--- src/rtl/counter_pkg.sv ---
// Shared types and helpers for the counter sweep controller and its counter partner.
// Latency: n/a (types, constants and a pure function only).
// Backpressure: n/a.
package counter_pkg;

  localparam int CNT_WIDTH = 4;
  localparam int CNT_NSW_W = 4;

  typedef enum logic [2:0] {
    IDLE,
    LOAD,
    UP,
    DOWN,
    DONE
  } state_t;

  // One clock edge of the attached counter: load wins, otherwise step up or down (wraps).
  function automatic logic [CNT_WIDTH-1:0] next_count(
    input logic [CNT_WIDTH-1:0] cur,
    input logic                 ld,
    input logic [CNT_WIDTH-1:0] din,
    input logic                 ud
  );
    if (ld) begin
      return din;
    end else if (ud) begin
      return cur + 1'b1;
    end else begin
      return cur - 1'b1;
    end
  endfunction

endpackage

--- src/rtl/counter_sweep_ctrl.sv ---
// Loads a low bound into the counter, sweeps it low->high->low N times and checks every count.
// Latency: 2 + 2*(H-L)*N busy cycles, then a one-cycle done pulse; rejected requests pulse done next cycle.
// Backpressure: start is only sampled in IDLE; requests while busy or in DONE are dropped.
module counter_sweep_ctrl
  import counter_pkg::*;
#(
  parameter int WIDTH = CNT_WIDTH,
  parameter int NSW_W = CNT_NSW_W
) (
  input  logic             i_clk,
  input  logic             i_reset,
  input  logic             i_start,
  input  logic [WIDTH-1:0] i_low,
  input  logic [WIDTH-1:0] i_high,
  input  logic [NSW_W-1:0] i_n_sweeps,
  input  logic [WIDTH-1:0] i_cnt_in,
  output logic             o_load,
  output logic [WIDTH-1:0] o_entrada,
  output logic             o_UD,
  output logic             o_busy,
  output logic             o_done,
  output logic             o_error,
  output logic [NSW_W-1:0] o_sweeps_done
);

  state_t           r_state;
  state_t           w_state_nxt;
  logic [WIDTH-1:0] r_exp;
  logic [WIDTH-1:0] w_exp_nxt;
  logic [WIDTH-1:0] r_lo;
  logic [WIDTH-1:0] r_hi;
  logic [NSW_W-1:0] r_n;
  logic [NSW_W-1:0] r_sweeps;
  logic [NSW_W-1:0] w_sweeps_nxt;
  logic             r_error;
  logic             w_error_nxt;
  logic             w_accept;
  logic             w_mismatch;
  logic             w_last;

  assign w_mismatch    = (i_cnt_in != r_exp);
  // Finishing the current round trip would reach the requested count.
  assign w_last        = ((r_sweeps + 1'b1) == r_n);
  assign o_error       = r_error;
  assign o_sweeps_done = r_sweeps;

  // State, expected count, sweep counter and sticky error; bounds latched on an accepted start.
  always_ff @(posedge i_clk) begin
    if (i_reset) begin
      r_state  <= IDLE;
      r_exp    <= '0;
      r_sweeps <= '0;
      r_error  <= 1'b0;
      r_lo     <= '0;
      r_hi     <= '0;
      r_n      <= '0;
    end else begin
      r_state  <= w_state_nxt;
      r_exp    <= w_exp_nxt;
      r_sweeps <= w_sweeps_nxt;
      r_error  <= w_error_nxt;
      if (w_accept) begin
        r_lo <= i_low;
        r_hi <= i_high;
        r_n  <= i_n_sweeps;
      end
    end
  end

  // Next-state and output decode; counter controls depend only on registered state.
  always_comb begin
    w_state_nxt  = r_state;
    w_exp_nxt    = r_exp;
    w_sweeps_nxt = r_sweeps;
    w_error_nxt  = r_error;
    w_accept     = 1'b0;
    o_load       = 1'b0;
    o_entrada    = '0;
    o_UD         = 1'b1;
    o_busy       = 1'b0;
    o_done       = 1'b0;
    case (r_state)
      IDLE: begin
        if (i_start) begin
          if ((i_low < i_high) && (i_n_sweeps != '0)) begin
            w_accept     = 1'b1;
            w_error_nxt  = 1'b0;
            w_sweeps_nxt = '0;
            w_state_nxt  = LOAD;
          end else begin
            w_error_nxt = 1'b1;
            w_state_nxt = DONE;
          end
        end
      end
      LOAD: begin
        o_load      = 1'b1;
        o_entrada   = r_lo;
        o_busy      = 1'b1;
        w_exp_nxt   = next_count(r_exp, 1'b1, r_lo, 1'b1);
        w_state_nxt = UP;
      end
      UP: begin
        o_busy = 1'b1;
        o_UD   = (r_exp != r_hi);
        if (w_mismatch) begin
          w_error_nxt = 1'b1;
          w_state_nxt = DONE;
        end else if (r_exp != r_hi) begin
          w_exp_nxt = next_count(r_exp, 1'b0, '0, 1'b1);
        end else begin
          w_exp_nxt   = next_count(r_hi, 1'b0, '0, 1'b0);
          w_state_nxt = DOWN;
        end
      end
      DOWN: begin
        o_busy = 1'b1;
        // Turn the counter around at the low bound unless this trip is the last one.
        o_UD   = (r_exp == r_lo) && !w_last;
        if (w_mismatch) begin
          w_error_nxt = 1'b1;
          w_state_nxt = DONE;
        end else if (r_exp != r_lo) begin
          w_exp_nxt = next_count(r_exp, 1'b0, '0, 1'b0);
        end else begin
          w_sweeps_nxt = r_sweeps + 1'b1;
          if (w_last) begin
            w_state_nxt = DONE;
          end else begin
            w_exp_nxt   = next_count(r_lo, 1'b0, '0, 1'b1);
            w_state_nxt = UP;
          end
        end
      end
      DONE: begin
        o_done      = 1'b1;
        w_state_nxt = IDLE;
      end
      default: begin
        w_state_nxt = IDLE;
      end
    endcase
  end

endmodule

--- config.mk ---
export PLATFORM = ihp-sg13g2
export DESIGN_NAME = counter_sweep_ctrl
export DESIGN_NICKNAME = d
export VERILOG_FILES = /design/src/rtl/counter_pkg.sv /design/src/rtl/counter_sweep_ctrl.sv
export SDC_FILE = /design/constraint.sdc
export NUM_CORES = 1
export LEC_CHECK = 0
export ABC_CLOCK_PERIOD_IN_PS = 3100
export BUFFER_PORTS_ARGS = -buffer_cell sg13g2_buf_4
export CORE_MARGIN = 20
export CORE_UTILIZATION = 54
export CTS_BUF_LIST = sg13g2_buf_4
export DETAILED_ROUTE_END_ITERATION = 10
export HOLD_SLACK_MARGIN = 0.02
export PLACE_DENSITY = 0.83
export SYNTH_ARGS = -nofsm -noshare
export SYNTH_HDL_FRONTEND = slang
export SYNTH_SLANG_ARGS = --single-unit
--- constraint.sdc ---
create_clock -name i_clk -period 3.1 [get_ports i_clk]
set_input_delay 0.31 -clock i_clk [delete_from_list [all_inputs] [get_ports i_clk]]
set_output_delay 0.31 -clock i_clk [all_outputs]
set_load 0.02 [all_outputs]
--- ihp-sg13g2_excerpts/config.mk ---
# Excerpt of ihp-sg13g2/config.mk
# A value set with ?= is a default, which the design's own settings replace.
export DONT_USE_CELLS += \
sg13g2_lgcp_1 \
sg13g2_sighold \
sg13g2_slgcp_1 \
sg13g2_dfrbp_2
export CORE_MARGIN ?= 17.5
export PLACE_DENSITY ?= 0.65
export MIN_ROUTING_LAYER    ?= Metal2
export MAX_ROUTING_LAYER    ?= Metal5
--- ihp-sg13g2_excerpts/tech.lef ---
# Excerpt of ihp-sg13g2/lef/sg13g2_tech.lef
LAYER Metal2
  TYPE ROUTING ;
  DIRECTION VERTICAL ;
  PITCH 0.48 ;
  WIDTH 0.20 ;
END Metal2
LAYER Metal3
  TYPE ROUTING ;
  DIRECTION HORIZONTAL ;
  PITCH 0.42 ;
  WIDTH 0.20 ;
END Metal3
LAYER Metal4
  TYPE ROUTING ;
  DIRECTION VERTICAL ;
  PITCH 0.48 ;
  WIDTH 0.20 ;
END Metal4
LAYER Metal5
  TYPE ROUTING ;
  DIRECTION HORIZONTAL ;
  PITCH 0.42 ;
  WIDTH 0.20 ;
END Metal5
# Excerpt of ihp-sg13g2/lef/sg13g2_stdcell.lef
SITE CoreSite
  CLASS CORE ;
  SIZE 0.48 BY 3.78 ;
END CoreSite
--- ihp-sg13g2_excerpts/setRC.tcl ---
# Excerpt of ihp-sg13g2/setRC.tcl
# kohm/um and pF/um, for estimates until the routed wires are extracted.
set_layer_rc -layer Metal2 -resistance 2.53519E-03 -capacitance 1.69121E-04
set_layer_rc -layer Metal3 -resistance 1.54329E-03 -capacitance 1.82832E-04
set_layer_rc -layer Metal4 -resistance 6.31424E-04 -capacitance 1.66454E-04
set_layer_rc -layer Metal5 -resistance 6.84051E-04 -capacitance 8.57431E-05
set_wire_rc -signal -resistance 2.07259E-03 -capacitance 1.73072E-04
set_wire_rc -clock -resistance 2.48603E-03 -capacitance 1.44812E-04
--- ihp-sg13g2_excerpts/cells.lib ---
/* Excerpt of the cell library that the flow read, with its values unchanged. Cells: for some kinds
   of gate, the type with the most total area after synthesis of run 1. Some cells of the worst
   setup path after synthesis of run 1 are included. Delay tables are given for some arcs of that
   path. Everything else is left out. */
/* ihp-sg13g2/lib/sg13g2_stdcell_typ_1p20V_25C.lib */
library (sg13g2_stdcell_typ_1p20V_25C) {
  delay_model : table_lookup;
  capacitive_load_unit (1,pf);
  leakage_power_unit : "1pW";
  time_unit : "1ns";
  voltage_unit : "1V";
  nom_temperature : 25;
  nom_voltage : 1.2;
  operating_conditions (sg13g2_stdcell_typ_1p20V_25C) {
    process : 1;
    temperature : 25;
    voltage : 1.2;
  }
  lu_table_template (TIMING_DELAY_7x7ds1) {
    variable_1 : input_net_transition;
    variable_2 : total_output_net_capacitance;
  }
  cell (sg13g2_buf_8) {
    area : 23.5872;
    pin (X) {
      direction : "output";
      function : "A";
      max_capacitance : 2.4;
      timing () {
        related_pin : "A";
        timing_sense : positive_unate;
        timing_type : combinational;
        cell_fall (TIMING_DELAY_7x7ds1) {
          index_1 ("0.0186, 0.0966, 0.174, 0.3294, 0.6408, 1.263, 2.5074");
          index_2 ("0.001, 0.1872, 0.312, 0.5184, 0.864, 1.44, 2.4");
          values ( \
            "0.0630408, 0.128584, 0.164302, 0.222447, 0.319423, 0.480942, 0.749679", \
            "0.100198, 0.166951, 0.202729, 0.260967, 0.357986, 0.519298, 0.787991", \
            "0.124937, 0.193854, 0.229647, 0.287936, 0.384826, 0.546217, 0.814808", \
            "0.160674, 0.234479, 0.270332, 0.328381, 0.425315, 0.58644, 0.855168", \
            "0.209615, 0.292884, 0.329405, 0.386781, 0.483137, 0.643491, 0.912004", \
            "0.270826, 0.368124, 0.405768, 0.465241, 0.5607, 0.720198, 0.98756", \
            "0.347584, 0.465706, 0.509064, 0.569767, 0.666411, 0.82741, 1.09411" \
          );
        }
      }
    }
    pin (A) {
      direction : "input";
      capacitance : 0.00856578;
    }
  }
  cell (sg13g2_dfrbpq_1) {
    area : 48.9888;
    cell_leakage_power : 510.516;
    pin (Q) {
      direction : "output";
      function : "IQ";
      max_capacitance : 0.3;
    }
    pin (CLK) {
      direction : "input";
      capacitance : 0.00276968;
    }
    pin (D) {
      direction : "input";
      capacitance : 0.00141962;
    }
    pin (RESET_B) {
      direction : "input";
      capacitance : 0.00508666;
    }
    ff (IQ,IQN) {
      clear : "RESET_B'";
      clocked_on : "CLK";
      next_state : "D";
    }
  }
  cell (sg13g2_mux2_1) {
    area : 18.144;
    cell_leakage_power : 246.339;
    pin (X) {
      direction : "output";
      function : "(!S*A0)+(S*A1)";
      max_capacitance : 0.3;
    }
    pin (A0) {
      direction : "input";
      capacitance : 0.00278055;
    }
    pin (A1) {
      direction : "input";
      capacitance : 0.00288461;
    }
    pin (S) {
      direction : "input";
      capacitance : 0.00505031;
    }
  }
  cell (sg13g2_nor2b_1) {
    area : 9.072;
    cell_leakage_power : 130.258;
    pin (Y) {
      direction : "output";
      function : "!(A+!B_N)";
      max_capacitance : 0.3;
      timing () {
        related_pin : "B_N";
        timing_sense : positive_unate;
        timing_type : combinational;
        cell_rise (TIMING_DELAY_7x7ds1) {
          index_1 ("0.0186, 0.0966, 0.174, 0.3294, 0.6408, 1.263, 2.5074");
          index_2 ("0.001, 0.0234, 0.039, 0.0648, 0.108, 0.18, 0.3");
          values ( \
            "0.0718906, 0.203199, 0.292994, 0.441362, 0.689935, 1.10338, 1.79305", \
            "0.105429, 0.236985, 0.327056, 0.475574, 0.724119, 1.13847, 1.82787", \
            "0.126989, 0.258726, 0.348764, 0.49739, 0.746092, 1.15988, 1.85035", \
            "0.15766, 0.290193, 0.380441, 0.529099, 0.777586, 1.19165, 1.88131", \
            "0.199678, 0.335331, 0.425212, 0.574097, 0.822785, 1.23694, 1.92687", \
            "0.257633, 0.399417, 0.489182, 0.638048, 0.887326, 1.3009, 1.99071", \
            "0.33249, 0.488753, 0.578974, 0.728364, 0.977157, 1.39116, 2.08124" \
          );
        }
      }
    }
    pin (A) {
      direction : "input";
      capacitance : 0.00292348;
    }
    pin (B_N) {
      direction : "input";
      capacitance : 0.00226593;
    }
  }
  cell (sg13g2_xnor2_1) {
    area : 14.5152;
    cell_leakage_power : 194.767;
    pin (Y) {
      direction : "output";
      function : "!(A^B)";
      max_capacitance : 0.3;
    }
    pin (A) {
      direction : "input";
      capacitance : 0.00562179;
    }
    pin (B) {
      direction : "input";
      capacitance : 0.00508831;
    }
  }
}
; ---- Word level (Yosys, flattened, before mapping)
; Index checks and enable logic that the tools add are counted.
; Widths: inputs -> output; s select.
[totals]
register_bits = 24
in_bits = 19
out_inout_bits = 13
word_cells = 76
[classes]
n_addsub = 5
magnitude_cmp = 1
n_eq_ne = 18
muxes = 31
n_reduce_logical = 14
[op_table]
columns = op, count
row1 = $mux 4, 10
row2 = $mux 3, 7
row3 = $add 4x1->4 const B, 3
row4 = $ne 4x4->1, 3
row5 = $pmux 3 s4, 1
row6 = $pmux 4 s3, 1
row7 = $ne 2x2->1 const B, 5
row8 = $mux 1, 9
row9 = $ne 3x3->1 const B, 3
row10 = $eq 4x4->1, 2
row11 = $pmux 4 s2, 1
row12 = $sub 4x1->4 const B, 2
row13 = $eq 3x2->1 const B, 2
row14 = $reduce_and 3->1, 2
row15 = $reduce_and 5->1, 1
row16 = $lt 4x4->1, 1
row17 = $pmux 1 s2, 2
row18 = $reduce_and 4->1, 1
row19 = $reduce_bool 2->1, 2
row20 = $reduce_bool 4->1, 1
row21 = $eq 3x1->1 const B, 1
row22 = $eq 3x3->1 const B, 1
row23 = $logic_not 3->1, 1
row24 = $reduce_bool 3->1, 1
row25 = 5 further kinds, 6

; ---- Depth between registers and ports, before layout
; Gate-level depths: netlist of run 1.
[depth]
depth_word = 6
depth_mapped = 9
depth_no_buf = 6

; ---- Worst setup path after synthesis of run 1
; No wires, ideal clock.
[synth_timing]
path_kind = in2reg
startpoint = input port i_low[2]
endpoint = register r_lo[1]
setup_time_ns = 0.124
arrival_ns = 1.282
required_time_ns = 2.976
slack_ns = 1.694
cell_stages = 7
path_buffers = 1
path_cell_list = nor2b_1 or2_1 a221oi_1 nand2_2 buf_8 mux2_1 nor2b_1
[synth_between]
elab_chain_cells = 5
[synth_lines]
columns = element, line_no
row1 = from (decl), counter_sweep_ctrl.sv:13  ; input logic [WIDTH-1:0] i_low,
row2 = $lt 4x4->1, counter_sweep_ctrl.sv:85  ; if ((i_low < i_high) && (i_n_sweeps != '0)) begin
row3 = $logic_and 1x1->1, counter_sweep_ctrl.sv:85
row4 = $mux 1, counter_sweep_ctrl.sv:85
row5 = $mux 1, counter_sweep_ctrl.sv:84  ; if (i_start) begin
row6 = $mux 1, counter_sweep_ctrl.sv:82  ; case (r_state)
row7 = to (signal assigned), counter_sweep_ctrl.sv:63  ; r_lo <= i_low;
row8 = to (decl), counter_sweep_ctrl.sv:30  ; logic [WIDTH-1:0] r_lo;
; No other way between the ends.
; A chain may end at the register's enable or synchronous reset.

; ---- Final worst setup path of run 1
[layout_timing]
startpoint = register r_exp[2]
endpoint = output port o_UD
[layout_between]
elab_chain_cells = 3
elab_cells_between_ends = 4
classes_between = eq/ne (2) / mux (1) / reduce/logical (1)
[layout_lines]
columns = element, line_no
row1 = from (decl), counter_sweep_ctrl.sv:28  ; logic [WIDTH-1:0] r_exp;
row2 = from (signal assigned), counter_sweep_ctrl.sv:59  ; r_exp <= w_exp_nxt;
row3 = $eq 4x4->1, counter_sweep_ctrl.sv:119  ; o_UD = (r_exp == r_lo) && !w_last;
row4 = $logic_and 1x1->1, counter_sweep_ctrl.sv:119
row5 = $pmux 1 s2 *, counter_sweep_ctrl.sv:82
row6 = to (decl), counter_sweep_ctrl.sv:19  ; output logic o_UD,
; Every way passes the cells marked *; elsewhere a longest branch is shown, timed or not.

; ---- Cells and area after synthesis of run 1, for the excerpt's cell types
[synth_cells_by_type]
columns = cell, count, total_area_um2
row1 = dfrbpq_1, 24, 1175.7
row2 = xnor2_1, 16, 232.2
row3 = mux2_1, 12, 217.7
row4 = nor2b_1, 17, 154.2
row5 = buf_8, 2, 47.2
row6 = other types (28), 149, 1525.7
row7 = all cells, 220, 3352.8

; ---- Slew, load and delay along the worst setup path after synthesis of run 1
; No wires, ideal clock.
[synth_path_start]
path_kind = in2reg
input_arrival_ns = 0.3100
[synth_path_arcs]
columns = cell, pins, edges, in_slew_ns, output_load_pF, cell_delay_ns
row1 = nor2b_1, B_N -> Y, fall -> fall, 0.0000, 0.0050, 0.0606
row2 = or2_1, B -> X, fall -> fall, 0.0293, 0.0029, 0.0960
row3 = a221oi_1, B1 -> Y, fall -> rise, 0.0280, 0.0181, 0.2523
row4 = nand2_2, A -> Y, rise -> fall, 0.2917, 0.0384, 0.2164
row5 = buf_8, A -> X, fall -> fall, 0.1699, 0.0423, 0.1389
row6 = mux2_1, S -> X, fall -> rise, 0.0369, 0.0023, 0.1274
row7 = nor2b_1, B_N -> Y, rise -> rise, 0.0328, 0.0014, 0.0804
[synth_path_end]
arrival_ns = 1.2819
required_time_ns = 2.9756
slack_ns = 1.6936

==> impl_metrics.toml, run 1 <==
[timing]
skew_ps = 2.96
rsz0062_at_grt = "false"
hold_viol_final = 0
tightest_slew_ps = 465
fmax_mhz = 530
maxSlewViolCount = 0
slew_headroom_pct = 81.4
final.setup.tns_ps = 0
drv_fanout = 0
period_minus_slack_ps = 1890
fin_crit_sh_pct = 60.9
setup_violations = 0

[critical_path]
critical_path_required_ps = 2790
worstSetupPathType = "flip-flop to output port"
crit_fanout = 8
cp-end-kind = "output port"
cp-start-kind = "flip-flop"
arrival_ps = 1580

[outcome]
outcome = "finished clean"

[clock_network]
cts.clk_slew.worst_paths_ps = 40
postCtsSetupRepairBufs = 0
cts_tree = "done"
cts_hold_buf = 0
clock_latency_ps = 190
clock-root-buffer = "buf_4"
clk_path_buf_depth = 2
cts_made_buffers = 5
cts_resized = 0
cts_num_sinks = 24
h-tree-depth = 2

[die]
io_pins = 32
die_h_um = 119
initial_utilization_pct = 56.7
rows = 20
die_x_um = 119
taps = 0
dieArea_um2 = 14100
core_region_area_um2 = 5910

[final_layout]
drive_gt1_share_pct = 16.2
area_growth_pct = 18.3
stdcell_area_um2 = 3970
layout.nets = 298
fillCellCount = 338
finalNonFillerCells = 277
n_antenna_cell = 0

[routing]
ant_nets = 0
dr.first_iter.drc_count = 77
route.vias.total = 1650
routed_wl_mm = 6.22
drc = 0
wl_per_cell_um = 22.4
vias_per_cell = 5.96
first_pass_iters = 4

[power]
p_leak_nw = 137
powerDensity_nw_per_um2 = 222
ir_drop_mv = 1.75

[placed_design]
place.gp.congestion = 0.508
portBuffers = 31
placedCellCount = 272
dpl.hpwl_mm = 4.98
place_area_um2 = 3890

[worst_hold_path]
hold_class = "primary input to flip-flop"

[synth]
synth_cells = 220
yosysTopAreaCellShare_pct = 35.1
synth.cell_area_um2 = 3350
ys_types = 33
synth_largest_area_cell = "dfrbpq_1"
synthFlopType = "dfrbpq_1"
synthTopCellsByCount = "24 x dfrbpq_1, 17 x nor2b_1, 16 x xnor2_1"
ys_ff_latch = 24
synth.most_common_cell = "dfrbpq_1"
ys_warn_count = 1
syn_area_per_cell_um2 = 15.2
ys_seq_area_share_pct = 35.1
yosys-top-cells-area = "dfrbpq_1 35%, xnor2_1 6.9%, mux2_1 6.5%"

[grt]
grt_use_total_pct = 6.38
antenna_found_initial = 0
grt-ovfl-total = 0
grt_pass1_wl_mm = 10.3
grt_max_degree = 9
grt_pass1_vias = 1680

[run]
drv_cap = 0
-- final timing paths --
check,start,to,slack (ps),depth (start not counted)
max,r_exp[2]$_SDFFE_PP0P_,o_UD,1210,5
min,i_reset,o_sweeps_done[3]$_SDFFE_PP0P_,340,3
max reg2reg,r_exp[0]$_SDFFE_PP0P_,r_exp[3]$_SDFFE_PP0P_,1240,6
min reg2reg,o_sweeps_done[3]$_SDFFE_PP0P_,o_sweeps_done[3]$_SDFFE_PP0P_,340,2
-- logic make-up after synthesis --
logic type | Yosys count | synth area share (%)
simple gates | 99 | 27.8
compound gates | 31 | 9.68
xor+xnor | 26 | 11.3
flops | 24 | 35.1
buf+inv | 21 | 5.95
mux | 18 | 10.1
other cells | 1 | 0.216
-- through the flow --
| stage | total power [mW] | hold WS, ps | utilization [%] | setup slack [ps] |
|---|---|---|---|---|
| floorplan | 0.705 | 350 | - | 1690 |
| global placement | 0.749 | 333 | 65.8 | 1290 |
| detailed placement | 0.754 | 333 | 65.8 | 1230 |
| CTS | 0.881 | 334 | 67.1 | 1240 |
| global route | 0.920 | 335 | 67.1 | 1050 |
| finish | 0.879 | 339 | 67.1 | 1210 |
-- power by group --
group	internal [mW]	switching (mW)
clock network	0.0595	0.0657
logic	0.141	0.133
registers	0.454	0.0248
-- cell usage in the layout, fill, tap and decap left out, drive strengths merged, types with 4 or more instances in the layout --
master,instances
nor3,11
and3,4
nand4,4
and2,6
mux2,18
o21ai,11
tiehi,24
nand2,11
a21oi,8
nor2b,17
buf,47
xnor2,16
inv,8
nand2b,14
dfrbpq,24
xor2,10
nand3,6
a22oi,5
nor2,13
a221oi,5
nor4,4
-- critical path, stage by stage (launching register included) --
cell	delay (ps)
dfrbpq_1	310
xnor2_1	180
nand4_1	440
o21ai_1	190
a21o_1	160
buf_4	110
-- layout make-up --
cell class,instances,area (um2),area share (%)
clock buffers,5,72.6,1.83
flip-flops and latches,24,1180,29.6
inverters,8,43.5,1.10
multi-input cells,174,1970,49.7
tie cells,24,174,4.39
repair buffers,42,530,13.4
-- state kept, by name (all words and copies together) (netlist names) --
register	flops
r_n	4
r_hi	4
r_exp	4
o_sweeps_done	4
o_error	1
r_lo	4
r_state	3
-- layer usage --
metal | part of all wire [%] | wire, um | track usage [%]
Metal5 | 0.21 | 13 | 0
Metal4 | 1.6 | 100 | 0
Metal3 | 44 | 2740 | 10.1
Metal2 | 54 | 3360 | 16.3
(Power assumes the default switching activity.)
==> inputs of run 2 (changes only) <==
Settings changed: ABC_CLOCK_PERIOD_IN_PS 3100 to 1850.
Clock period 3.1 ns to 1.85 ns, I/O delays scaled along.
==> impl_metrics.toml, run 2 (synthesis results as in run 1) <==
[power]
pwr-share-seq_pct = 54.6
ir_drop_mv = 3.00
pwr-share-clk_pct = 13.8
pwr-share-comb_pct = 31.6
powerDensity_nw_per_um2 = 368
p_leak_nw = 143
swShare_pct = 25.0
intPower_mw = 1.11
power_switching_uw = 370

[final_layout]
post-route-util_pct = 67.8
final_common_cell = "buf_4"
multi_input_area_um2 = 1970
stdcell_area_um2 = 4010
register_area_um2 = 1180
finalNonFillerCells = 283
layout.nets = 304
fillCellCount = 290
n_antenna_cell = 0
drive_gt1_share_pct = 15.9
most-common-layout-cells = "36 x buf_4, 24 x dfrbpq_1, 24 x tiehi"
area_growth_pct = 19.6

[critical_path]
cpPeakStageDelay_ps = 360
crit_fanout = 8
critical_path_required_ps = 1660
crit_buf_inv = 1
cp-end-kind = "output port"
crit_path_top_delay_cell = "nand4_1"
crit_family = "simple AND/OR/NAND/NOR gates"
worstSetupPathType = "flip-flop to output port"
arrival_ps = 1440
cp-start-kind = "flip-flop"
crit_chain = "xnor2_1, nand4_1, o21ai_1, a21o_1, buf_4"

[timing]
hold_viol_final = 0
period_minus_slack_ps = 1620
setup_violations = 0
slew_headroom_pct = 86.0
fmax_mhz = 616
fin_crit_sh_pct = 87.7
final.setup.tns_ps = 0
maxSlewViolCount = 0
rsz0062_at_grt = "false"
whs_ps = 165
tightest_slew_ps = 350
skew_ps = 5.27
drv_fanout = 0

[die]
rows = 20
initial_utilization_pct = 56.7
die_h_um = 119
die_x_um = 119
dieArea_um2 = 14100
core_region_area_um2 = 5910
taps = 0
io_pins = 32

[routing]
vias_per_cell = 5.67
first_pass_iters = 4
route.vias.total = 1605
wl_per_cell_um = 21.6
ant_nets = 0
drc = 0
routed_wl_mm = 6.12
dr.first_iter.drc_count = 82

[clock_network]
cts_tree = "done"
postCtsSetupRepairBufs = 0
h-tree-depth = 2
cts_hold_buf = 0
cts.clk_slew.worst_paths_ps = 40
clock_latency_ps = 190
cts_resized = 0
cts_num_sinks = 24
clk_path_buf_depth = 2
cts_made_buffers = 5
clock-root-buffer = "buf_4"

[placed_design]
dpl.hpwl_mm = 5.01
place.gp.congestion = 0.513
portBuffers = 31
place_area_um2 = 3940
placedCellCount = 278

[grt]
antenna_found_initial = 0
grt_use_total_pct = 6.24
grt-ovfl-total = 0
grt_pass1_vias = 1632
grt_max_degree = 9
grt_pass1_wl_mm = 10.0

[run]
drv_cap = 0

[outcome]
outcome = "finished clean"

[worst_hold_path]
hold_class = "primary input to flip-flop"
-- run 2: cell count changes in the layout (fill, tap and decap cells not counted), sizes merged --
cell / previous run / this run
buf: 47 / 53
-- run 2: worst paths after layout --
kind / slack (ps) / end / cells past startpoint / start
min reg2reg: 350 / o_sweeps_done[3]$_SDFFE_PP0P_ / 2 / o_sweeps_done[3]$_SDFFE_PP0P_
max: 230 / o_UD / 5 / r_exp[2]$_SDFFE_PP0P_
max reg2reg: 400 / r_exp[1]$_SDFFE_PP0P_ / 7 / r_exp[2]$_SDFFE_PP0P_
min: 160 / o_sweeps_done[0]$_SDFFE_PP0P_ / 2 / i_reset
-- run 2: power groups by stage --
stage	Sequential (mW)	Clock, mW	Combinational (mW)
after floorplan	0.790	0	0.392
after global placement	0.814	0	0.453
after detailed placement	0.815	0	0.460
after CTS	0.806	0.213	0.463
after global routing	0.810	0.236	0.507
final	0.806	0.204	0.467
-- run 2: per-layer routing --
metal / up-vias / routed length, um / share of wire [%] / GRT usage (%)
Metal1: 880 / - / - / -
Metal2: 694 / 3430 / 56 / 16.8
Metal3: 31 / 2530 / 41 / 9.15
Metal4: 0 / 160 / 2.6 / 0
Metal5: - / 0 / 0 / 0
-- run 2: worst register-to-register path, delay by kind of cell (launching register included) --
kind	cells	stage delay, ps
buf+inv	1	180
flops	1	290
xor+xnor	1	190
mux	1	200
simple gates	3	390
compound gates	1	90
-- run 2: through the flow --
stage | setup slack [ps] | power, mW
5_1_grt | 111 | 1.55
4_1_cts | 231 | 1.48
6_report | 227 | 1.48
2_1_floorplan | 569 | 1.18
3_5_place_dp | 435 | 1.28
3_3_place_gp | 441 | 1.27
-- run 2: area by class of cell --
type | count | area share [%]
multi-input combinational | 174 | 49.1
sequential | 24 | 29.3
timing repair buffer | 48 | 14.3
tie | 24 | 4.34
clock buffer | 5 | 1.81
inverter | 8 | 1.09
==> inputs of run 3 (changes only) <==
Settings changed: RECOVER_POWER from default to 25.
==> impl_metrics.toml, run 3 (synthesis results as in run 1) <==
[timing]
maxSlewViolCount = 0
fmax_mhz = 616
period_minus_slack_ps = 1620
drv_fanout = 0
rsz0062_at_grt = "false"
worst_slack_ps = 227
final.setup.tns_ps = 0
fin_crit_sh_pct = 87.7
setup_violations = 0
slew_headroom_pct = 86.0
tightest_slew_ps = 350
skew_ps = 5.71
hold_viol_final = 0

[final_layout]
fillCellCount = 297
layout.nets = 304
most-common-layout-cells = "29 x buf_4, 24 x dfrbpq_1, 24 x tiehi, 24 x buf_1, 17 x nor2b_1"
multi_input_area_um2 = 1970
n_antenna_cell = 0
finalNonFillerCells = 283
final_common_cell = "buf_4"
post-route-util_pct = 66.9
drive_gt1_share_pct = 13.4
register_area_um2 = 1180
area_growth_pct = 18.1

[routing]
ant_nets = 0
drc = 0
wl_per_cell_um = 21.6
dr.first_iter.drc_count = 74
routed_wl_mm = 6.11
metal4_length_um = 170
first_pass_iters = 4
drt-metal2-wl_mm = 3.41
vias_per_cell = 5.70
route.metal3.wl_mm = 2.53
route.vias.total = 1612

[critical_path]
reg2reg_setup_slack_ps = 400
cp-start-kind = "flip-flop"
worstSetupPathType = "flip-flop to output port"
critical_path_required_ps = 1660
arrival_ps = 1440
crit_fanout = 8
cp-end-kind = "output port"

[run]
drv_cap = 0

[outcome]
outcome = "finished clean"

[power]
ir_drop_mv = 3.02
p_leak_nw = 144
powerDensity_nw_per_um2 = 371

[clock_network]
cts.clk_slew.worst_paths_ps = 40
cts_num_sinks = 24
clock_latency_ps = 190
clock-root-buffer = "buf_4"
h-tree-depth = 2
cts_tree = "done"
cts_made_buffers = 5
cts_hold_buf = 0
cts_resized = 0
clk_path_buf_depth = 2
postCtsSetupRepairBufs = 0

[grt]
grt_pass1_wl_mm = 10.0
grt_max_degree = 9
grt_use_total_pct = 6.24
antenna_found_initial = 0
grt-ovfl-total = 0
grt_pass1_vias = 1632

[worst_hold_path]
hold_class = "primary input to flip-flop"

[placed_design]
place.gp.congestion = 0.513
place_ws_ps = 435
portBuffers = 31
dpl.hpwl_mm = 5.01
placedCellCount = 278

[die]
rows = 20
core_region_area_um2 = 5910
dieArea_um2 = 14100
die_x_um = 119
initial_utilization_pct = 56.7
taps = 0
io_pins = 32
die_h_um = 119
run 3: cell count changes in the layout (fill, tap and decap cells not counted):
cell / delta
buf_1: +7
buf_4: -7
run 3: stage by stage:
step	cell area, um2	hold WS (ps)	power, mW
6_report	3960	164	1.47
5_1_grt	3960	155	1.55
4_1_cts	4010	165	1.48
3_5_place_dp	3940	339	1.28
3_3_place_gp	3940	330	1.27
2_1_floorplan	3520	302	1.18
run 3: layout make-up:
cell class / count / area share, %
Inverter: 8 / 1.10
Timing Repair Buffer: 48 / 13.2
Tie cell: 24 / 4.40
Multi-Input combinational cell: 174 / 49.8
Clock buffer: 5 / 1.83
Sequential cell: 24 / 29.7
run 3: worst paths after layout:
path,start,end,cells after the start
setup / recovery,r_exp[2]$_SDFFE_PP0P_,o_UD,5
hold / removal,i_reset,o_sweeps_done[0]$_SDFFE_PP0P_,2
setup reg to reg,r_exp[2]$_SDFFE_PP0P_,r_exp[1]$_SDFFE_PP0P_,7
hold reg to reg,o_sweeps_done[3]$_SDFFE_PP0P_,o_sweeps_done[3]$_SDFFE_PP0P_,2
run 3: critical path: stages, from the launching register on:
cell      delay, ps
dfrbpq_1        290
xnor2_1         190
nand4_1         360
o21ai_1         160
a21o_1          140
buf_4           100
run 3: metal layers:
metal	share of wire (%)	global-route usage, %	up-vias
Metal1	-	-	880
Metal2	56	16.8	699
Metal3	41	9.15	33
Metal4	2.8	0	0
Metal5	0	0	-
run 3: power by group:
group / total (mW) / switching (mW) / internal, mW
clock network: 0.204 / 0.105 / 0.0996
registers: 0.806 / 0.0448 / 0.761
logic: 0.460 / 0.220 / 0.240
total: 1.47 / 0.370 / 1.10
